This design was run with a modified .lib file in place of the original IHP SG13G2 PDK's. Gate delays, capacitances and power were changed (see the excerpt below), so these are not the results of the original IHP SG13G2. The PDK's .lef, .gds and wire RC files are unchanged.

### src/rtl/dds_inc_estimator.sv
// dds_inc_estimator: recovers the phase increment of an NCO/DDS from observed
// phase samples. Modular differences between consecutive accepted samples are
// summed over 2^WINDOW_LOG2 deltas. The window sum is the mean increment with
// WINDOW_LOG2 fractional bits. A sudden change in delta is flagged as a slip,
// and the window it falls in is thrown away.
module dds_inc_estimator #(
  parameter int PHASE_WIDTH = 8,
  parameter int WINDOW_LOG2 = 4,
  parameter int SLIP_TOL    = 2
) (
  input  logic                               clk,
  input  logic                               reset,
  input  logic                               enable,
  input  logic                               clear,
  input  logic [PHASE_WIDTH-1:0]             phase,
  output logic [PHASE_WIDTH+WINDOW_LOG2-1:0] inc_est,
  output logic                               est_valid,
  output logic                               slip
);

  localparam int SW = PHASE_WIDTH + WINDOW_LOG2;
  localparam logic [PHASE_WIDTH:0] SLIP_TOL_V = SLIP_TOL[PHASE_WIDTH:0];

  typedef enum logic {PRIME, ACCUM} state_t;

  state_t                 state_reg, state_next;
  logic [PHASE_WIDTH-1:0] prev_phase_reg, prev_phase_next;
  logic [PHASE_WIDTH-1:0] last_delta_reg, last_delta_next;
  logic [WINDOW_LOG2-1:0] count_reg, count_next;
  logic [SW-1:0]          sum_reg, sum_next;
  logic [SW-1:0]          inc_est_reg, inc_est_next;
  logic                   est_valid_reg, est_valid_next;
  logic                   slip_reg, slip_next;
  // Set once a delta has been accepted since the last restart or slip. It lets
  // the slip check continue across a normal window boundary, where count is 0.
  logic                   have_last_reg, have_last_next;

  logic [PHASE_WIDTH-1:0] delta;
  logic [PHASE_WIDTH:0]   diff;
  logic [PHASE_WIDTH:0]   abs_diff;
  logic                   is_slip;
  logic [SW-1:0]          sum_add;

  // Delta arithmetic and the slip decision for the sample currently presented
  always_comb begin
    delta    = phase - prev_phase_reg;
    diff     = {1'b0, delta} - {1'b0, last_delta_reg};
    abs_diff = diff[PHASE_WIDTH] ? (~diff + 1'b1) : diff;
    is_slip  = ((count_reg != '0) || have_last_reg) && (abs_diff > SLIP_TOL_V);
    sum_add  = sum_reg + {{WINDOW_LOG2{1'b0}}, delta};
  end

  // Next-state logic; pulse outputs default low every cycle
  always_comb begin
    state_next      = state_reg;
    prev_phase_next = prev_phase_reg;
    last_delta_next = last_delta_reg;
    count_next      = count_reg;
    sum_next        = sum_reg;
    inc_est_next    = inc_est_reg;
    have_last_next  = have_last_reg;
    est_valid_next  = 1'b0;
    slip_next       = 1'b0;
    if (clear) begin
      // clear beats enable; the estimate already reported is kept
      state_next      = PRIME;
      count_next      = '0;
      sum_next        = '0;
      last_delta_next = '0;
      have_last_next  = 1'b0;
    end else if (enable) begin
      case (state_reg)
        PRIME: begin
          prev_phase_next = phase;
          count_next      = '0;
          sum_next        = '0;
          have_last_next  = 1'b0;
          state_next      = ACCUM;
        end
        default: begin
          prev_phase_next = phase;
          last_delta_next = delta;
          if (is_slip) begin
            slip_next      = 1'b1;
            sum_next       = '0;
            count_next     = '0;
            have_last_next = 1'b0;
          end else begin
            have_last_next = 1'b1;
            if (count_reg == {WINDOW_LOG2{1'b1}}) begin
              inc_est_next   = sum_add;
              est_valid_next = 1'b1;
              sum_next       = '0;
              count_next     = '0;
            end else begin
              sum_next   = sum_add;
              count_next = count_reg + 1'b1;
            end
          end
        end
      endcase
    end
  end

  // State and output registers with asynchronous reset
  always_ff @(posedge clk or posedge reset) begin
    if (reset) begin
      state_reg      <= PRIME;
      prev_phase_reg <= '0;
      last_delta_reg <= '0;
      count_reg      <= '0;
      sum_reg        <= '0;
      inc_est_reg    <= '0;
      est_valid_reg  <= 1'b0;
      slip_reg       <= 1'b0;
      have_last_reg  <= 1'b0;
    end else begin
      state_reg      <= state_next;
      prev_phase_reg <= prev_phase_next;
      last_delta_reg <= last_delta_next;
      count_reg      <= count_next;
      sum_reg        <= sum_next;
      inc_est_reg    <= inc_est_next;
      est_valid_reg  <= est_valid_next;
      slip_reg       <= slip_next;
      have_last_reg  <= have_last_next;
    end
  end

  assign inc_est   = inc_est_reg;
  assign est_valid = est_valid_reg;
  assign slip      = slip_reg;

endmodule

### config.mk
export PLATFORM = ihp-sg13g2
export DESIGN_NAME = dds_inc_estimator
export DESIGN_NICKNAME = d
export VERILOG_FILES = /design/src/rtl/dds_inc_estimator.sv
export SDC_FILE = /design/constraint.sdc
export NUM_CORES = 1
export LEC_CHECK = 0
export BUFFER_PORTS_ARGS = -buffer_cell sg13g2_buf_2
export CAP_MARGIN = 25
export CORE_UTILIZATION = 50
export DETAILED_ROUTE_END_ITERATION = 16
export LIB_FILES = /design/modified/sg13g2_stdcell_typ_1p20V_25C.lib
export PLACE_DENSITY_LB_ADDON = 0.08
export SLEW_MARGIN = 20
export SYNTH_ARGS = -nofsm -noshare
export SYNTH_HDL_FRONTEND = slang
export SYNTH_SLANG_ARGS = --single-unit
### constraint.sdc
create_clock -name clk -period 7.8 [get_ports clk]
set_clock_uncertainty 0.1 [all_clocks]
set_input_delay 1.17 -clock clk [delete_from_list [all_inputs] [get_ports clk]]
set_output_delay 1.17 -clock clk [all_outputs]
set_load 0.005 [all_outputs]
### ihp-sg13g2_excerpts/config.mk
# Some lines of ihp-sg13g2/config.mk
# The design's config.mk overrides what is set with ?=.
export DONT_USE_CELLS += \
sg13g2_lgcp_1 \
sg13g2_sighold \
sg13g2_slgcp_1 \
sg13g2_dfrbp_2
export IO_PLACER_V ?= Metal2
export IO_PLACER_H ?= Metal3
export MIN_ROUTING_LAYER    ?= Metal2
export MAX_ROUTING_LAYER    ?= Metal5
### ihp-sg13g2_excerpts/tech.lef
# Some lines of ihp-sg13g2/lef/sg13g2_tech.lef
LAYER Metal2
  TYPE ROUTING ;
  DIRECTION VERTICAL ;
  PITCH 0.48 ;
  WIDTH 0.20 ;
END Metal2
LAYER Metal3
  TYPE ROUTING ;
  DIRECTION HORIZONTAL ;
  PITCH 0.42 ;
  WIDTH 0.20 ;
END Metal3
LAYER Metal4
  TYPE ROUTING ;
  DIRECTION VERTICAL ;
  PITCH 0.48 ;
  WIDTH 0.20 ;
END Metal4
LAYER Metal5
  TYPE ROUTING ;
  DIRECTION HORIZONTAL ;
  PITCH 0.42 ;
  WIDTH 0.20 ;
END Metal5
# Some lines of ihp-sg13g2/lef/sg13g2_stdcell.lef
SITE CoreSite
  CLASS CORE ;
  SIZE 0.48 BY 3.78 ;
END CoreSite
### ihp-sg13g2_excerpts/setRC.tcl
# Some lines of ihp-sg13g2/setRC.tcl
# kohm/um and pF/um, for estimates until the routed wires are extracted.
set_layer_rc -layer Metal2 -resistance 2.53519E-03 -capacitance 1.69121E-04
set_layer_rc -layer Metal3 -resistance 1.54329E-03 -capacitance 1.82832E-04
set_layer_rc -layer Metal4 -resistance 6.31424E-04 -capacitance 1.66454E-04
set_layer_rc -layer Metal5 -resistance 6.84051E-04 -capacitance 8.57431E-05
set_wire_rc -signal -resistance 2.07259E-03 -capacitance 1.73072E-04
set_wire_rc -clock -resistance 2.48603E-03 -capacitance 1.44812E-04
### ihp-sg13g2_excerpts/modified/cells.lib
/* modified .lib (not the original values) */
/* An excerpt, not the whole library; the values are the modified ones that the flow read. Cells:
   for some kinds of gate, the type with the most instances after synthesis of the first run. Some
   cells of the worst setup path after synthesis of the first run are included. Some of that path's
   arcs have their delay table, with only the index points near the path's slews and loads. Where
   several tables fit an arc's edges, the slowest sets its delay; tables that set no delay on this
   path are left out. The other tables are samples, cut to their first index points. Everything else
   is left out. */
/* /design/modified/sg13g2_stdcell_typ_1p20V_25C.lib (modified) */
library (sg13g2_stdcell_typ_1p20V_25C) {
  delay_model : table_lookup;
  capacitive_load_unit (1,pf);
  leakage_power_unit : "1pW";
  time_unit : "1ns";
  voltage_unit : "1V";
  nom_voltage : 1.2;
  power_lut_template (POWER_7x7ds1) {
    variable_1 : input_transition_time;
    variable_2 : total_output_net_capacitance;
  }
  lu_table_template (TIMING_DELAY_7x7ds1) {
    variable_1 : input_net_transition;
    variable_2 : total_output_net_capacitance;
  }
  power_lut_template (passive_POWER_7x1ds1) {
    variable_1 : input_transition_time;
  }
  cell (sg13g2_a21oi_1) {
    area : 9.072;
    cell_leakage_power : 64.1071;
    pin (Y) {
      direction : "output";
      function : "!((A1*A2)+B1)";
    }
    pin (A1) {
      direction : "input";
      capacitance : 0.00253169;
    }
    pin (A2) {
      direction : "input";
      capacitance : 0.00256157;
    }
    pin (B1) {
      direction : "input";
      capacitance : 0.00241776;
    }
  }
  cell (sg13g2_a22oi_1) {
    area : 10.8486;
    pin (Y) {
      direction : "output";
      function : "!((A1*A2)+(B1*B2))";
      timing () {
        related_pin : "A1";
        timing_sense : negative_unate;
        timing_type : combinational;
        when : "(A2 * B1)";
        cell_rise (TIMING_DELAY_7x7ds1) {
          index_1 ("0.0186, 0.0966");
          index_2 ("0.001, 0.0234");
          values ( \
            "0.0421787, 0.144729", \
            "0.0639818, 0.170708" \
          );
        }
      }
    }
    pin (A1) {
      direction : "input";
      capacitance : 0.00260703;
    }
    pin (A2) {
      direction : "input";
      capacitance : 0.00260038;
    }
    pin (B1) {
      direction : "input";
      capacitance : 0.00255181;
    }
    pin (B2) {
      direction : "input";
      capacitance : 0.00253293;
    }
  }
  cell (sg13g2_and3_1) {
    area : 12.7008;
    cell_leakage_power : 87.9972;
    pin (X) {
      direction : "output";
      function : "(A*B*C)";
      timing () {
        related_pin : "A";
        timing_sense : positive_unate;
        timing_type : combinational;
        cell_rise (TIMING_DELAY_7x7ds1) {
          index_1 ("0.0186, 0.0966");
          index_2 ("0.001, 0.0234, 0.039");
          values ( \
            "0.10788, 0.19861, 0.251365", \
            "0.14604, 0.237382, 0.290483" \
          );
        }
      }
    }
    pin (A) {
      direction : "input";
      capacitance : 0.00230751;
    }
    pin (B) {
      direction : "input";
      capacitance : 0.00228811;
    }
    pin (C) {
      direction : "input";
      capacitance : 0.00229546;
    }
  }
  cell (sg13g2_buf_1) {
    area : 7.2576;
    cell_leakage_power : 58.468;
    pin (X) {
      direction : "output";
      function : "A";
      timing () {
        related_pin : "A";
        timing_sense : positive_unate;
        timing_type : combinational;
        cell_rise (TIMING_DELAY_7x7ds1) {
          index_1 ("0.0186, 0.0966");
          index_2 ("0.001, 0.0234");
          values ( \
            "0.0442338, 0.10263", \
            "0.0738471, 0.132813" \
          );
        }
      }
    }
    pin (A) {
      direction : "input";
      capacitance : 0.00282924;
    }
  }
  cell (sg13g2_dfrbpq_1) {
    area : 48.9888;
    cell_leakage_power : 204.206;
    pin (Q) {
      direction : "output";
      function : "IQ";
      timing () {
        related_pin : "CLK";
        timing_sense : non_unate;
        timing_type : rising_edge;
        cell_rise (TIMING_DELAY_7x7ds1) {
          index_1 ("0.0186, 0.0966");
          index_2 ("0.001, 0.0234");
          values ( \
            "0.226652, 0.321256", \
            "0.28113, 0.376568" \
          );
        }
      }
    }
    pin (CLK) {
      direction : "input";
      capacitance : 0.0034344;
      internal_power () {
        rise_power (passive_POWER_7x1ds1) {
          index_1 ("0.0186, 0.0966, 0.174");
          values ( \
            "0.00662808, 0.0063963, 0.00641214" \
          );
        }
      }
    }
    pin (D) {
      direction : "input";
      capacitance : 0.00176033;
    }
    pin (RESET_B) {
      direction : "input";
      capacitance : 0.00630746;
    }
    ff (IQ,IQN) {
      clear : "RESET_B'";
      clocked_on : "CLK";
      next_state : "D";
    }
  }
  cell (sg13g2_inv_1) {
    area : 5.4432;
    cell_leakage_power : 40.9521;
    pin (Y) {
      direction : "output";
      function : "!(A)";
      timing () {
        related_pin : "A";
        timing_sense : negative_unate;
        timing_type : combinational;
        cell_rise (TIMING_DELAY_7x7ds1) {
          index_1 ("0.0186, 0.0966");
          index_2 ("0.001, 0.0234, 0.039");
          values ( \
            "0.0265285, 0.109517, 0.165297", \
            "0.0513851, 0.164319, 0.222321" \
          );
        }
      }
    }
    pin (A) {
      direction : "input";
      capacitance : 0.00283878;
    }
  }
  cell (sg13g2_mux2_1) {
    area : 18.144;
    cell_leakage_power : 155.194;
    pin (X) {
      direction : "output";
      function : "(!S*A0)+(S*A1)";
      timing () {
        related_pin : "S";
        timing_sense : negative_unate;
        timing_type : combinational;
        when : "(A0 * !A1)";
        cell_fall (TIMING_DELAY_7x7ds1) {
          index_1 ("0.0186, 0.0966");
          index_2 ("0.001, 0.0234");
          values ( \
            "0.142765, 0.210825", \
            "0.177152, 0.245137" \
          );
        }
      }
    }
    pin (A0) {
      direction : "input";
      capacitance : 0.00278055;
    }
    pin (A1) {
      direction : "input";
      capacitance : 0.00288461;
    }
    pin (S) {
      direction : "input";
      capacitance : 0.00505031;
    }
  }
  cell (sg13g2_nand2_1) {
    area : 7.2576;
    cell_leakage_power : 60.1217;
    pin (Y) {
      direction : "output";
      function : "!(A*B)";
    }
    pin (A) {
      direction : "input";
      capacitance : 0.00236646;
    }
    pin (B) {
      direction : "input";
      capacitance : 0.00244206;
    }
  }
  cell (sg13g2_nand4_1) {
    area : 10.8864;
    pin (Y) {
      direction : "output";
      function : "!(A*B*C*D)";
      timing () {
        related_pin : "B";
        timing_sense : negative_unate;
        timing_type : combinational;
        cell_rise (TIMING_DELAY_7x7ds1) {
          index_1 ("0.0186, 0.0966, 0.174");
          index_2 ("0.001, 0.0234, 0.039");
          values ( \
            "0.0293688, 0.0889773, 0.129696", \
            "0.0562938, 0.129882, 0.171612", \
            "0.0712737, 0.163067, 0.209076" \
          );
        }
      }
    }
    pin (A) {
      direction : "input";
      capacitance : 0.00235424;
    }
    pin (B) {
      direction : "input";
      capacitance : 0.00246848;
    }
    pin (C) {
      direction : "input";
      capacitance : 0.00248384;
    }
    pin (D) {
      direction : "input";
      capacitance : 0.00245946;
    }
  }
  cell (sg13g2_nor2_1) {
    area : 7.2576;
    cell_leakage_power : 33.9986;
    pin (Y) {
      direction : "output";
      function : "!(A+B)";
      timing () {
        related_pin : "B";
        timing_sense : negative_unate;
        timing_type : combinational;
        cell_fall (TIMING_DELAY_7x7ds1) {
          index_1 ("0.0186, 0.0966, 0.174");
          index_2 ("0.001, 0.0234");
          values ( \
            "0.0199642, 0.0671039", \
            "0.0393088, 0.109001", \
            "0.0496347, 0.140283" \
          );
        }
      }
      internal_power () {
        related_pin : "B";
        rise_power (POWER_7x7ds1) {
          index_1 ("0.0186, 0.0966, 0.174");
          index_2 ("0.001, 0.0234, 0.039");
          values ( \
            "0.00206115, 0.00244667, 0.00244898", \
            "0.00198418, 0.00221294, 0.00224572", \
            "0.00212636, 0.00219253, 0.0022101" \
          );
        }
      }
    }
    pin (A) {
      direction : "input";
      capacitance : 0.00291905;
    }
    pin (B) {
      direction : "input";
      capacitance : 0.0028023;
    }
  }
  cell (sg13g2_o21ai_1) {
    area : 9.072;
    cell_leakage_power : 62.0536;
    pin (Y) {
      direction : "output";
      function : "!((A1+A2)*B1)";
      timing () {
        related_pin : "A1";
        timing_sense : negative_unate;
        timing_type : combinational;
        cell_rise (TIMING_DELAY_7x7ds1) {
          index_1 ("0.0186, 0.0966");
          index_2 ("0.001, 0.0234, 0.039");
          values ( \
            "0.0808782, 0.270589, 0.400491", \
            "0.115371, 0.309799, 0.440043" \
          );
        }
      }
    }
    pin (A1) {
      direction : "input";
      capacitance : 0.00333783;
    }
    pin (A2) {
      direction : "input";
      capacitance : 0.00330719;
    }
    pin (B1) {
      direction : "input";
      capacitance : 0.00317753;
    }
  }
  cell (sg13g2_or4_1) {
    area : 14.5152;
    cell_leakage_power : 65.7778;
    pin (X) {
      direction : "output";
      function : "(A+B+C+D)";
      timing () {
        related_pin : "A";
        timing_sense : positive_unate;
        timing_type : combinational;
        cell_fall (TIMING_DELAY_7x7ds1) {
          index_1 ("0.0186, 0.0966");
          index_2 ("0.001, 0.0234");
          values ( \
            "0.270171, 0.396273", \
            "0.30814, 0.434211" \
          );
        }
      }
    }
    pin (A) {
      direction : "input";
      capacitance : 0.00297603;
    }
    pin (B) {
      direction : "input";
      capacitance : 0.00287172;
    }
    pin (C) {
      direction : "input";
      capacitance : 0.00283405;
    }
    pin (D) {
      direction : "input";
      capacitance : 0.00273963;
    }
  }
  cell (sg13g2_xnor2_1) {
    area : 14.5152;
    cell_leakage_power : 138.285;
    pin (Y) {
      direction : "output";
      function : "!(A^B)";
      timing () {
        related_pin : "A";
        timing_sense : non_unate;
        timing_type : combinational;
        cell_rise (TIMING_DELAY_7x7ds1) {
          index_1 ("0.0186, 0.0966");
          index_2 ("0.001, 0.0234");
          values ( \
            "0.0669072, 0.22929", \
            "0.100783, 0.268857" \
          );
        }
      }
      internal_power () {
        related_pin : "B";
        rise_power (POWER_7x7ds1) {
          index_1 ("0.0186, 0.0966");
          index_2 ("0.001, 0.0234");
          values ( \
            "0.00612509, 0.00609963", \
            "0.00586545, 0.00598684" \
          );
        }
      }
    }
    pin (A) {
      direction : "input";
      capacitance : 0.00685858;
    }
    pin (B) {
      direction : "input";
      capacitance : 0.00620774;
    }
  }
}
The following results are with the modified .lib, not the original.
# == Word-level counts from Yosys, hierarchy flattened ==
# Index checks and enable logic that the tools add are counted.
# word_totals
regBits,48
in_bits,12
out_inout_bits,14
word_cells,56
# classes
add_sub_neg,5
order_cmp,1
n_eq_ne,1
mux,29
bitwise,3
n_reduce_logical,8
# op_table
operator,n
two-way mux 12 bit,5
two-way mux 8 bit,3
two-way mux 4 bit,5
two-way mux 1 bit,15
adder 12 x 8 -> 12 bit,1
"adder 9 x 1 -> 9 bit, second input constant",1
"> comparator 9 x 2 -> 1 bit, second input constant",1
two-way mux 9 bit,1
inverter 9 bit,1
subtractor 8 x 8 -> 9 bit,1
subtractor 8 bit,1
AND reduction 5 bit,1
"adder 4 x 1 -> 4 bit, second input constant",1
"equality test 4 bit, second input constant",1
AND reduction 2 bit,2
nonzero test 2 bit,2
nonzero test 4 bit,1
inverter 1 bit,2
logical AND 1 bit,1
logical OR 1 bit,1

# == Depth between registers and ports, before layout ==
# Gate-level depths: netlist of the first run.
# logic_depth
ltp_word,11
mapped_depth,19
depth_no_buf,12

# == Worst setup path before layout of the first run ==
# Ideal clock, no wire load.
# synth_timing
path_kind,input to register
start,input port phase[0]
end,register sum_reg[3]
setup_ns,0.179
arrival_ns,3.176
t_required_ns,7.521
slack_ns,4.344
path_stages,17
path_buffers,5
path_cell_list,buf_2 nor2b_2 a221oi_1 buf_4 or4_1 a22oi_1 buf_1 nor2_1 or4_1 nand4_1 mux2_1 a221oi_1 a22oi_1 buf_4 buf_8 or4_1 a22oi_1
# synth_via
elab_chain_cells,11
word_cells_on_any_way,13
cone_classes,add/sub: 4; order compare: 1; mux: 6; bitwise: 1; reduce/logical: 1
# synth_rtl
element,line,source
from (decl),15,"input logic [PHASE_WIDTH-1:0] phase,"
subtractor 8 bit *,46,delta = phase - prev_phase_reg;
subtractor 8 x 8 -> 9 bit,47,"diff = {1'b0, delta} - {1'b0, last_delta_reg};"
inverter 9 bit,48,abs_diff = diff[PHASE_WIDTH] ? (~diff + 1'b1) : diff;
adder 9 x 1 -> 9 bit,48,
two-way mux 9 bit,48,
> comparator 9 x 2 -> 1 bit,49,is_slip = ((count_reg != '0) || have_last_reg) && (abs_diff > SLIP_TOL_V);
logical AND 1 bit,49,
two-way mux 12 bit *,83,if (is_slip) begin
two-way mux 12 bit *,72,case (state_reg)
two-way mux 12 bit *,71,end else if (enable) begin
two-way mux 12 bit *,64,if (clear) begin
to (signal assigned),122,sum_reg <= sum_next;
to (decl),30,"logic [SW-1:0] sum_reg, sum_next;"
# Every way passes the cells marked *; elsewhere a longest branch is shown, timed or not. The select of a mux whose other input is x is not followed.
# A chain may end at the register's enable or synchronous reset.

# == Worst setup path after layout of the first run ==
# layout_timing
start,input port phase[0]
end,register inc_est_reg[6] (netlist: inc_est[6])
# layout_via
elab_chain_cells,9
word_cells_on_any_way,10
cone_classes,add/sub: 4; order compare: 1; mux: 1; bitwise: 2; reduce/logical: 2
# layout_rtl
element,line,source
subtractor 8 bit *,46,
subtractor 8 x 8 -> 9 bit,47,
inverter 9 bit,48,
adder 9 x 1 -> 9 bit,48,
two-way mux 9 bit,48,
> comparator 9 x 2 -> 1 bit,49,
logical AND 1 bit,49,
inverter 1 bit (no line),--,
AND reduction 5 bit (no line),--,
to (signal assigned),123,inc_est_reg <= inc_est_next;
to (decl),31,"logic [SW-1:0] inc_est_reg, inc_est_next;"
# Every way passes the cells marked *; elsewhere a longest branch is shown, timed or not.

# == Use of the excerpt's cells after synthesis of the first run ==
# synth_cells_by_type
cell,n,area_um2
nor2_1,66,479.0
nand2_1,52,377.4
dfrbpq_1,48,2351.5
a21oi_1,42,381.0
inv_1,38,206.8
o21ai_1,35,317.5
xnor2_1,30,435.5
a22oi_1,25,271.2
buf_1,23,166.9
or4_1,17,246.8
and3_1,8,101.6
nand4_1,8,87.1
mux2_1,6,108.9
other types (19),150,1705.5
all cells,548,7236.7

# == Cell delays on the worst setup path before layout of the first run ==
# Ideal clock, no wire load.
# synth_path_start
path_kind,input to register
port_arrival_ns,1.1700
# synth_path_arcs
cell,pins,edges,in_slew_ns,load_cap_pF,cell_delay_ns,t_out_ns
buf_2,A -> X,fall -> fall,0.0000,0.0251,0.0752,1.2452
nor2b_2,A -> Y,fall -> rise,0.0446,0.0167,0.0781,1.3234
a221oi_1,B2 -> Y,rise -> fall,0.0812,0.0044,0.0698,1.3932
buf_4,A -> X,fall -> fall,0.0693,0.0168,0.0871,1.4802
or4_1,B -> X,fall -> fall,0.0263,0.0049,0.2889,1.7691
a22oi_1,A1 -> Y,fall -> rise,0.0700,0.0029,0.0653,1.8344
buf_1,A -> X,rise -> rise,0.0538,0.0179,0.1018,1.9362
nor2_1,B -> Y,rise -> fall,0.0732,0.0087,0.0550,1.9912
or4_1,A -> X,fall -> fall,0.0448,0.0047,0.3039,2.2951
nand4_1,B -> Y,fall -> rise,0.0690,0.0076,0.0670,2.3621
mux2_1,S -> X,rise -> fall,0.0598,0.0023,0.1650,2.5271
a221oi_1,C1 -> Y,fall -> rise,0.0354,0.0049,0.0753,2.6024
a22oi_1,B2 -> Y,rise -> fall,0.1030,0.0044,0.0610,2.6634
buf_4,A -> X,fall -> fall,0.0526,0.0374,0.0927,2.7561
buf_8,A -> X,fall -> fall,0.0389,0.0321,0.0745,2.8306
or4_1,A -> X,fall -> fall,0.0251,0.0026,0.2821,3.1127
a22oi_1,A2 -> Y,fall -> rise,0.0595,0.0018,0.0636,3.1763
# synth_path_end
arrival_ns,3.1763
t_required_ns,7.5206
slack_ns,4.3443

The following results are with the modified .lib, not the original.
==> results.md, run 1 <==
* H-tree depth at 3
* First-pass GRT wire length at 23,460 um
* Post-route ant nets at 0
* DP Wirelength at 11,030 um
* Synth Cell Area at 7238 um^2
* Combinational share of power at 43.8%
* Avg WL per Cell at 24.14 um
* Delay-heaviest family, CP: simple AND/OR/NAND/NOR gates
* Cell taking the most area after synthesis: dfrbpq_1
* Status: finished clean
* Clk root buf: buf_4
* Worst setup path category: primary input to flop
* Synth top cells by count: nor2_1, nand2_1, dfrbpq_1
* Max-cap viol count at 0
* CTS Buf Count at 9
* Final hold vios at 0
* DRT iter0 DRCs at 278
* Final WS setup at 3.876 ns
* R2r setup slk at 4.57 ns
* Clock latency on the worst-skew pair at 0.22 ns
* Place WS at 3.685 ns
* Die Y at 155.3 um
* CTS max path bufs at 2
* Avg Cell Area, Syn at 13.21 um^2
* Critical-path cell list: buf_2 > buf_1 > nand2b_1 > buf_1 > nor2_1 > nor2_1 > a21oi_1 > nor4_2 > or4_1 > nand4_1 > mux2_1 > a221oi_1 > a22oi_1 > buf_1 > buf_1 > buf_1 > nor4_2 > buf_1 > a22oi_1
* Worst-path clk slew at 0.04 ns
* Drt total wl at 14,000 um
* Sequential fraction of the synthesis area at 32.49%
* Antenna violations before repair at 0
* Overall Global Routing Usage at 8.287%
* CP required at 7.74 ns
* WP depth at 19
* Yosys top cell area share at 32.49%
* Buffers on Ports at 25
* Overflow left after global routing at 0
* Die X at 155.3 um
* Leakage at 185.8 nW
* Antenna Cells at 0
* Int Power at 0.0003255 W
* Drt drc at 0
* Reg power frac at 40.5%
* Max Slew Vio Count at 0
* Share of cells above drive strength 1 at 6.897%
* Final GP Congestion at 0.4616
* Cell count after synthesis at 548
* Critical Path End Type: flop
* Yosys warns at 1
* Vias in the first global route at 3,953
* Postcts setup bufs at 0
* Core footprint at 14,060 um^2
* Slew margin rel. at 84.32%
* Tightest Hold Check Type: flop to flop
* DR WL Metal3 at 6786 um
* Critical Path Max Stage Delay at 0.24 ns
* Achievable frequency at 0.2548 GHz
* Die ar. at 24,120 um^2
* Hold Buf Count CTS at 0
* Sw Pwr at 0.0002408 W
* Most frequent cell on the critical path: buf_1
* Post-route Metal2 wirelength at 6781 um
* Setup crit end: inc_est[6]$_DFFE_PP0P_
* Worst setup path start: phase[0]
* RSZ-0062 raised after global routing: false
* Initial Utilization at 51.47%
* Nets at 594
* CTS tree: done
* Switching Share at 42.50%
* Crit path buf inv count at 7
* Post-layout util at 53.24%
* DR vias at 3,863
* Largest net degree at the start of global routing at 9
* Worst-path fanout max at 8
* Drt pass-1 iters at 4
* Tmin final at 3.924 ns
* Peak supply drop at 0.9414 mV
* N_taps at 0
* Critical R2R Launch: prev_phase_reg[2]$_DFFE_PP0P_
* Seq cells post-synth at 48
* Worst-margin pin slew at 0.3932 ns
* Primary FF master, synth: dfrbpq_1
* Max-fanout violation count at 0
* Reg2Reg Depth at 15
* Crit share post-route at 50.31%
* Synth unique cells at 32
* Synth area leaders: dfrbpq_1, nor2_1, xnor2_1
* Worst path slowest cell: nor4_2
* Vias/cell at 6.660
* Most frequent cell after synthesis: nor2_1
* Area grow syn2layout at 3.434%
* Power per cell area at 75.67 nW/um^2
* Clock sink count at 48
* Num rows at 31
* Number of fill cells at 837
* Mapped Nets at 560
* Max layer used: Metal4
* # IOs at 26
* Post-cts resize count at 0
* Critical Path AT at 3.86 ns
* Reg-to-reg endpoint: inc_est[6]$_DFFE_PP0P_
* Metal4 wire len at 434 um
* Clk pwr share at 15.7%
* Fin Setup TNS at 0 ns
* Startpoint types: primary input
* Final setup fails at 0
## stage by stage
step | instance area (um^2) | hold WS, ns | total power [W] | std cells
after floorplan | 7238 | 0.2515 | 0.0004227 | 548
after global placement | 7356 | 0.2680 | 0.0004714 | 571
after detailed placement | 7356 | 0.2759 | 0.0004763 | 571
after CTS | 7486 | 0.2962 | 0.0005674 | 580
after global routing | 7486 | 0.3115 | 0.0006145 | 580
final | 7486 | 0.2916 | 0.0005665 | 580
## layer usage
layer	vias up	global-route usage, %
Metal1	2003	-
Metal2	1771	19.21
Metal3	89	14.28
Metal4	0	0.1892
Metal5	-	0
## final cells by class
cell class	instances	area (um^2)	area share, %
flip-flops and latches	48	2351	31.41
repair buffers	62	495.3	6.617
multi-input cells	423	4302	57.46
clock buffers	9	130.6	1.745
inverters	38	206.8	2.763
## worst min path at each step
| stage | startpoint | to | slack, ns | cells after the start |
|---|---|---|---|---|
| finish | inc_est[1]$_DFFE_PP0P_ | inc_est[1]$_DFFE_PP0P_ | 0.29 | 1 |
| global route | inc_est[1]$_DFFE_PP0P_ | inc_est[1]$_DFFE_PP0P_ | 0.31 | 1 |
| floorplan | count_reg[3]$_DFFE_PP0P_ | count_reg[3]$_DFFE_PP0P_ | 0.25 | 2 |
| CTS | inc_est[1]$_DFFE_PP0P_ | inc_est[1]$_DFFE_PP0P_ | 0.30 | 1 |
| detailed placement | inc_est[1]$_DFFE_PP0P_ | inc_est[1]$_DFFE_PP0P_ | 0.28 | 1 |
| global placement | inc_est[1]$_DFFE_PP0P_ | inc_est[1]$_DFFE_PP0P_ | 0.27 | 1 |
## cells by family (layout without fill, tap and decap cells)
group	count (synthesis)	count (layout)	synth area share [%]
buf+inv	77	109	8.073
compound gates	130	130	18.62
xor+xnor	36	36	7.221
simple gates	251	251	32.09
flops	48	48	32.49
mux	6	6	1.504
## layout by cell type, fill, tap and decap left out, types with 25 or more instances in the layout
cell / count
xnor2_1: 30
buf_2: 25
nand2_1: 52
dfrbpq_1: 48
nor2_1: 66
a22oi_1: 25
buf_1: 37
inv_1: 38
a21oi_1: 42
o21ai_1: 35
## power by group through the flow
stage                      Clock, W  Sequential [W]  Combinational [W]
after floorplan                   0        0.000228           0.000195
after global placement            0        0.000231           0.000241
after detailed placement          0        0.000231           0.000245
after CTS                 0.0000923        0.000229           0.000246
after global routing       0.000100        0.000231           0.000283
final                     0.0000891        0.000229           0.000248
Note: power is estimated with default switching activity, not from simulation.
==> run 2, diff against run 1 <==
==> constraint.sdc (replaced) <==
create_clock -name clk -period 3.73 [get_ports clk]
set_clock_uncertainty 0.1 [all_clocks]
set_input_delay 0.5595 -clock clk [delete_from_list [all_inputs] [get_ports clk]]
set_output_delay 0.5595 -clock clk [all_outputs]
set_load 0.005 [all_outputs]
The following results are with the modified .lib, not the original.
==> results.md, run 2 (synthesis gave the netlist of run 1 again) <==
* Status: finished clean (unchanged)
* Buffers on Ports at 25 (unchanged)
* Max-cap viol count at 0 (unchanged)
* H-tree depth at 3 (unchanged)
* N_taps at 0 (unchanged)
* Fin Setup TNS at 0 ns (unchanged)
* DP Wirelength at 10,780 um (was 11,030 um)
* Post-route ant nets at 0 (unchanged)
* # IOs at 26 (unchanged)
* Leakage at 183.5 nW (was 185.8 nW)
* DR vias at 3,799 (was 3,863)
* Num rows at 31 (unchanged)
* Worst hold slack at 0.2937 ns (was 0.2916 ns)
* Reg power frac at 40.6% (was 40.5%)
* Final setup fails at 0 (unchanged)
* Drt drc at 0 (unchanged)
* Achievable frequency at 0.3125 GHz
* Critical Path End Type: flop (unchanged)
* Commonest non-fill, non-tap cell in the layout: nor2_1 (unchanged)
* Die ar. at 24,120 um^2 (unchanged)
* Worst Hold Depth at 1 (unchanged)
* Antenna violations before repair at 0 (unchanged)
* CP required at 3.67 ns (was 7.74 ns)
* DRT iter0 DRCs at 284 (was 278)
* Drt total wl at 13,810 um (was 14,000 um)
* CTS Buf Count at 9 (unchanged)
* Worst setup path category: primary input to flop (unchanged)
* Core footprint at 14,060 um^2 (unchanged)
* Overall Global Routing Usage at 8.043% (was 8.287%)
* Slew margin rel. at 84.91% (was 84.32%)
* Postcts setup bufs at 0 (unchanged)
* Tightest Hold Check Type: flop to flop (unchanged)
* Metal4 wire len at 412 um (was 434 um)
* Int Power at 0.0006815 W (was 0.0003255 W)
* Crit share post-route at 85.79%
* Initial Utilization at 51.47% (unchanged)
* Most frequent cells in the layout: nor2_1, nand2_1, dfrbpq_1, a21oi_1, inv_1 (unchanged)
* Combinational share of power at 43.7% (was 43.8%)
* Post-route Metal2 wirelength at 6822 um (was 6781 um)
* Vias/cell at 6.561 (was 6.660)
* Share of cells above drive strength 1 at 7.254% (was 6.897%)
* Startpoint types: primary input (unchanged)
* Nets at 593 (was 594)
* CTS tree: done (unchanged)
* Clock latency on the worst-skew pair at 0.21 ns (was 0.22 ns)
* Post-cts resize count at 0 (unchanged)
* Max Slew Vio Count at 0 (unchanged)
* Reg2Reg Depth at 14 (was 15)
* Overflow left after global routing at 0 (unchanged)
* Worst-path fanout max at 8 (unchanged)
* Area grow syn2layout at 3.460% (was 3.434%)
* RSZ-0062 raised after global routing: false (unchanged)
* Die X at 155.3 um (unchanged)
* Worst-margin pin slew at 0.3784 ns (was 0.3932 ns)
* Tmin final at 3.200 ns
* Avg WL per Cell at 23.84 um (was 24.14 um)
* DR WL Metal3 at 6526 um (was 6786 um)
* Clk root buf: buf_4 (unchanged)
* Vias in the first global route at 3,828 (was 3,953)
* Clk pwr share at 15.7% (about the same)
* Switching Share at 42.18% (was 42.50%)
* Largest net degree at the start of global routing at 9 (unchanged)
* First-pass GRT wire length at 22,750 um (was 23,460 um)
* Drt pass-1 iters at 4 (unchanged)
* Number of fill cells at 859 (was 837)
* Clock sink count at 48 (unchanged)
* Max-fanout violation count at 0 (unchanged)
* Peak supply drop at 1.966 mV (was 0.9414 mV)
* Final GP Congestion at 0.4589 (was 0.4616)
* CTS max path bufs at 2 (unchanged)
* Antenna Cells at 0 (unchanged)
* Critical Path AT at 3.14 ns (was 3.86 ns)
* Power per cell area at 157.5 nW/um^2 (was 75.67 nW/um^2)
* Hold Buf Count CTS at 0 (unchanged)
* Die Y at 155.3 um (unchanged)
* Worst-path clk slew at 0.05 ns (was 0.04 ns)
* Sw Pwr at 0.0004974 W (was 0.0002408 W)
* Final hold vios at 0 (unchanged)
[run 2: cell count changes in the layout (fill, tap and decap cells not counted)]
cell,delta
buf_4,+1
buf_1,-3
buf_2,+1
[run 2: routing by layer]
metal / global-route usage [%] / part of all wire, % / up-vias
Metal3: 13.52 / 47 / 75
Metal1: - / - / 2002
Metal4: 0.09461 / 3.0 / 2
Metal5: 0 / 0.32 / -
Metal2: 19.17 / 49 / 1720
[run 2: critical path, cell delays in order]
cell and delay (ns):
buf_2 0.05, buf_1 0.12, nand2b_1 0.12, a221oi_1 0.07, o21ai_1 0.17, and3_1 0.27, nor2_1 0.11, buf_1 0.13
or4_1 0.32, nand3_1 0.06, a221oi_1 0.04, or2_1 0.18, a221oi_1 0.32, buf_4 0.20, buf_1 0.15, or4_1 0.19
nand3_1 0.07
[run 2: layout make-up]
class | count | area [um^2] | share of cell area (%)
Sequential cell | 48 | 2351 | 31.40
Timing Repair Buffer | 61 | 497.1 | 6.639
Inverter | 38 | 206.8 | 2.762
Multi-Input combinational cell | 423 | 4302 | 57.45
Clock buffer | 9 | 130.6 | 1.745
[run 2: worst paths after layout]
kind | slack, ns | start | end
worst max-delay path | 0.53 | phase[0] | sum_reg[10]$_DFFE_PP0P_
worst min-delay path | 0.29 | inc_est[1]$_DFFE_PP0P_ | inc_est[1]$_DFFE_PP0P_
worst max register to register | 0.61 | prev_phase_reg[0]$_DFFE_PP0P_ | sum_reg[11]$_DFFE_PP0P_
worst min register to register | 0.29 | inc_est[1]$_DFFE_PP0P_ | inc_est[1]$_DFFE_PP0P_
max in group asynchronous | 2.15 | reset | inc_est[9]$_DFFE_PP0P_
min in group asynchronous | 0.66 | reset | last_delta_reg[5]$_DFFE_PP0P_
[run 2: metrics by stage]
step / instance area [um^2] / power, W / utilization, % / setup WS (ns) / instances
global route: 7488 / 0.001279 / 53.25 / 0.2409 / 579
finish: 7488 / 0.001179 / 53.25 / 0.5301 / 579
global placement: 7357 / 0.0009805 / 52.32 / 0.4080 / 570
floorplan: 7238 / 0.0008839 / - / 0.8848 / 548
CTS: 7488 / 0.001183 / 53.25 / 0.5401 / 579
detailed placement: 7357 / 0.0009904 / 52.32 / 0.3253 / 570
[run 2: power groups by stage]
| stage | clock network (W) | registers, W | logic [W] |
|---|---|---|---|
| 3_5_place_dp | 0 | 0.000484 | 0.000507 |
| 2_1_floorplan | 0 | 0.000476 | 0.000407 |
| 4_1_cts | 0.000194 | 0.000478 | 0.000511 |
| 6_report | 0.000185 | 0.000479 | 0.000516 |
| 3_3_place_gp | 0 | 0.000482 | 0.000498 |
| 5_1_grt | 0.000213 | 0.000483 | 0.000583 |
==> run 3, diff against run 2 <==
--- a/config.mk
+++ b/config.mk
@@ -7,10 +7,11 @@
 export LEC_CHECK = 0
 export BUFFER_PORTS_ARGS = -buffer_cell sg13g2_buf_2
 export CAP_MARGIN = 25
-export CORE_UTILIZATION = 50
+export CORE_UTILIZATION = 48
 export DETAILED_ROUTE_END_ITERATION = 16
 export LIB_FILES = /design/modified/sg13g2_stdcell_typ_1p20V_25C.lib
 export PLACE_DENSITY_LB_ADDON = 0.08
+export REMOVE_ABC_BUFFERS = 1
 export SLEW_MARGIN = 20
 export SYNTH_ARGS = -nofsm -noshare
 export SYNTH_HDL_FRONTEND = slang
==> constraint.sdc (replaced) <==
create_clock -name clk -period 3.73 [get_ports clk]
set_clock_uncertainty 0.1 [all_clocks]
set_input_delay 0.746 -clock clk [delete_from_list [all_inputs] [get_ports clk]]
set_output_delay 0.746 -clock clk [all_outputs]
set_load 0.005 [all_outputs]
The following results are with the modified .lib, not the original.
==> results.md, run 3 (synthesis gave the netlist of run 1 again) <==
* Postcts setup bufs at 0 (unchanged)
* Die Y at 157.8 um (was 155.3 um)
* DR vias at 3,864 (was 3,799)
* Die X at 157.8 um (was 155.3 um)
* Num rows at 32 (was 31)
* Share of cells above drive strength 1 at 7.179% (was 7.254%)
* WP depth at 15 (was 17)
* Critical Path AT at 3.21 ns (was 3.14 ns)
* Area of the multi-input gates at 4302 um^2 (unchanged)
* Final GP Congestion at 0.4634 (was 0.4589)
* Hold Path Origin: inc_est[0]$_DFFE_PP0P_ (was inc_est[1]$_DFFE_PP0P_)
* Max Slew Vio Count at 0 (unchanged)
* Startpoint types: primary input (unchanged)
* Achievable frequency at 0.3029 GHz (was 0.3125 GHz)
* Number of fill cells at 921 (was 859)
* Worst-path fanout max at 8 (unchanged)
* N_taps at 0 (unchanged)
* Tightest Hold Check Type: flop to flop (unchanged)
* RSZ-0062 raised after global routing: false (unchanged)
* Peak supply drop at 2.911 mV (was 1.966 mV)
* Vias/cell at 6.605 (was 6.561)
* Total Power at 0.001197 W (was 0.001179 W)
* Clock sink count at 48 (unchanged)
* R2r setup slk at 0.72 ns (was 0.61 ns)
* Worst path slowest cell: or3_1 (was or4_1)
* Worst setup path start: phase[0] (unchanged)
* CP required at 3.64 ns (was 3.67 ns)
* Final hold vios at 0 (unchanged)
* CTS Buf Count at 9 (unchanged)
* Critical R2R Launch: prev_phase_reg[1]$_DFFE_PP0P_ (was prev_phase_reg[0]$_DFFE_PP0P_)
* Area grow syn2layout at 4.061% (was 3.460%)
* Hold Buf Count CTS at 0 (unchanged)
* First-pass GRT wire length at 23,580 um (was 22,750 um)
* Power per cell area at 158.9 nW/um^2 (was 157.5 nW/um^2)
* Core footprint at 14,810 um^2 (was 14,060 um^2)
* Buffers on Ports at 25 (unchanged)
* FF/Latch Area at 2351 um^2 (unchanged)
* H-tree depth at 3 (unchanged)
* Antenna violations before repair at 0 (unchanged)
* Post-cts resize count at 0 (unchanged)
* Critical-path cell list: buf_2 > buf_1 > nand2b_1 > a221oi_1 > o21ai_1 > and3_1 > nor2_1 > or4_1 > nand4_1 > mux2_1 > a221oi_1 > a22oi_1 > buf_2 > or3_1 > o21ai_1 (was buf_2 > buf_1 > nand2b_1 > a221oi_1 > o21ai_1 > and3_1 > nor2_1 > buf_1 > or4_1 > nand3_1 > a221oi_1 > or2_1 > a221oi_1 > buf_4 > buf_1 > or4_1 > nand3_1)
* Worst Hold Depth at 1 (unchanged)
* Critical Path End Type: flop (unchanged)
* Metal4 wire len at 408 um (was 412 um)
* Clk root buf: buf_4 (unchanged)
* CTS tree: done (unchanged)
* Overall Global Routing Usage at 8.205% (was 8.043%)
* Critical Path Max Stage Delay at 0.30 ns (was 0.32 ns)
* Largest net degree at the start of global routing at 9 (unchanged)
* Place WS at 0.2439 ns (was 0.3253 ns)
* Delay-heaviest family, CP: simple AND/OR/NAND/NOR gates (unchanged)
* Post-route Metal2 wirelength at 7272 um (was 6822 um)
* Overflow left after global routing at 0 (unchanged)
* Area after DPL at 7401 um^2 (was 7357 um^2)
* Max-fanout violation count at 0 (unchanged)
* Drt drc at 0 (unchanged)
* Reg-to-reg endpoint: count_reg[0]$_DFFE_PP0P_ (was sum_reg[11]$_DFFE_PP0P_)
* # IOs at 26 (unchanged)
* Vias in the first global route at 3,858 (was 3,828)
* Drt total wl at 14,360 um (was 13,810 um)
* Max-cap viol count at 0 (unchanged)
* Worst hold slack at 0.2920 ns (was 0.2937 ns)
* DP Wirelength at 11,420 um (was 10,780 um)
* Most frequent cells in the layout: nor2_1, nand2_1, dfrbpq_1, a21oi_1, buf_1 (was nor2_1, nand2_1, dfrbpq_1, a21oi_1, inv_1)
* Post-route ant nets at 0 (unchanged)
* Worst-margin pin slew at 0.4343 ns (was 0.3784 ns)
* Tmin final at 3.301 ns (was 3.200 ns)
* DR WL Metal3 at 6676 um (was 6526 um)
* Worst setup path category: primary input to flop (unchanged)
* Crit share post-route at 88.51% (was 85.79%)
* Final WS setup at 0.4287 ns (was 0.5301 ns)
* Fin Setup TNS at 0 ns (unchanged)
* Status: finished clean (unchanged)
* DRT iter0 DRCs at 303 (was 284)
* Final setup fails at 0 (unchanged)
* Worst-path clk slew at 0.05 ns (about the same)
* Initial Utilization at 48.88% (was 51.47%)
* Setup crit end: count_reg[0]$_DFFE_PP0P_ (was sum_reg[10]$_DFFE_PP0P_)
* CTS max path bufs at 2 (unchanged)
* Die ar. at 24,900 um^2 (was 24,120 um^2)
* Antenna Cells at 0 (unchanged)
* Crit path buf inv count at 3 (was 5)
* Reg2Reg Depth at 13 (was 14)
* Leakage at 201.4 nW (was 183.5 nW)
* Clock latency on the worst-skew pair at 0.22 ns (was 0.21 ns)
* Slew margin rel. at 82.68% (was 84.91%)
* Post-Layout Inst Area at 7532 um^2 (was 7488 um^2)
* Commonest non-fill, non-tap cell in the layout: nor2_1 (unchanged)
* Nets at 599 (was 593)
* Drt pass-1 iters at 4 (unchanged)
* Avg WL per Cell at 24.54 um (was 23.84 um)
==> run 3: cell types whose count changed in the layout (fill, tap and decap cells not counted) <==
cell and change:
buf_1 +6
==> run 3: worst min path at each step <==
stage	end	slack [ns]
floorplan	count_reg[3]$_DFFE_PP0P_	0.25
global placement	inc_est[4]$_DFFE_PP0P_	0.27
detailed placement	inc_est[0]$_DFFE_PP0P_	0.28
CTS	inc_est[0]$_DFFE_PP0P_	0.30
global route	inc_est[0]$_DFFE_PP0P_	0.31
finish	inc_est[0]$_DFFE_PP0P_	0.29
==> run 3: worst register-to-register path: stages (launching register included) <==
cell      delay (ns)
dfrbpq_1        0.36
xor2_1          0.30
nor2_1          0.14
nor2_1          0.16
a21oi_1         0.11
nor4_2          0.24
or4_1           0.21
nand4_1         0.16
mux2_1          0.16
a221oi_1        0.10
a22oi_1         0.18
buf_2           0.15
or3_1           0.30
o21ai_1         0.13
==> run 3: layout make-up <==
cell class	count	share of cell area, %
Multi-Input combinational cell	423	57.12
Clock buffer	9	1.735
Timing Repair Buffer	67	7.179
Inverter	38	2.746
Sequential cell	48	31.22
==> run 3: power by group <==
part,total [W],internal (W),switching (W)
Clock,0.000190,0.0000537,0.000136
Sequential,0.000478,0.000452,0.0000259
Combinational,0.000530,0.000178,0.000352
==> run 3: per-stage QoR <==
stage | instances | util [%]
2_1_floorplan | 509 | -
3_3_place_gp | 576 | 49.99
3_5_place_dp | 576 | 49.99
4_1_cts | 585 | 50.87
5_1_grt | 585 | 50.87
6_report | 585 | 50.87
==> run 3: metal layers <==
layer	up-vias	share of wire, %	global-route usage [%]
Metal1	2018	-	-
Metal2	1765	51	20.03
Metal3	81	46	13.49
Metal4	0	2.8	0
Metal5	-	0	0
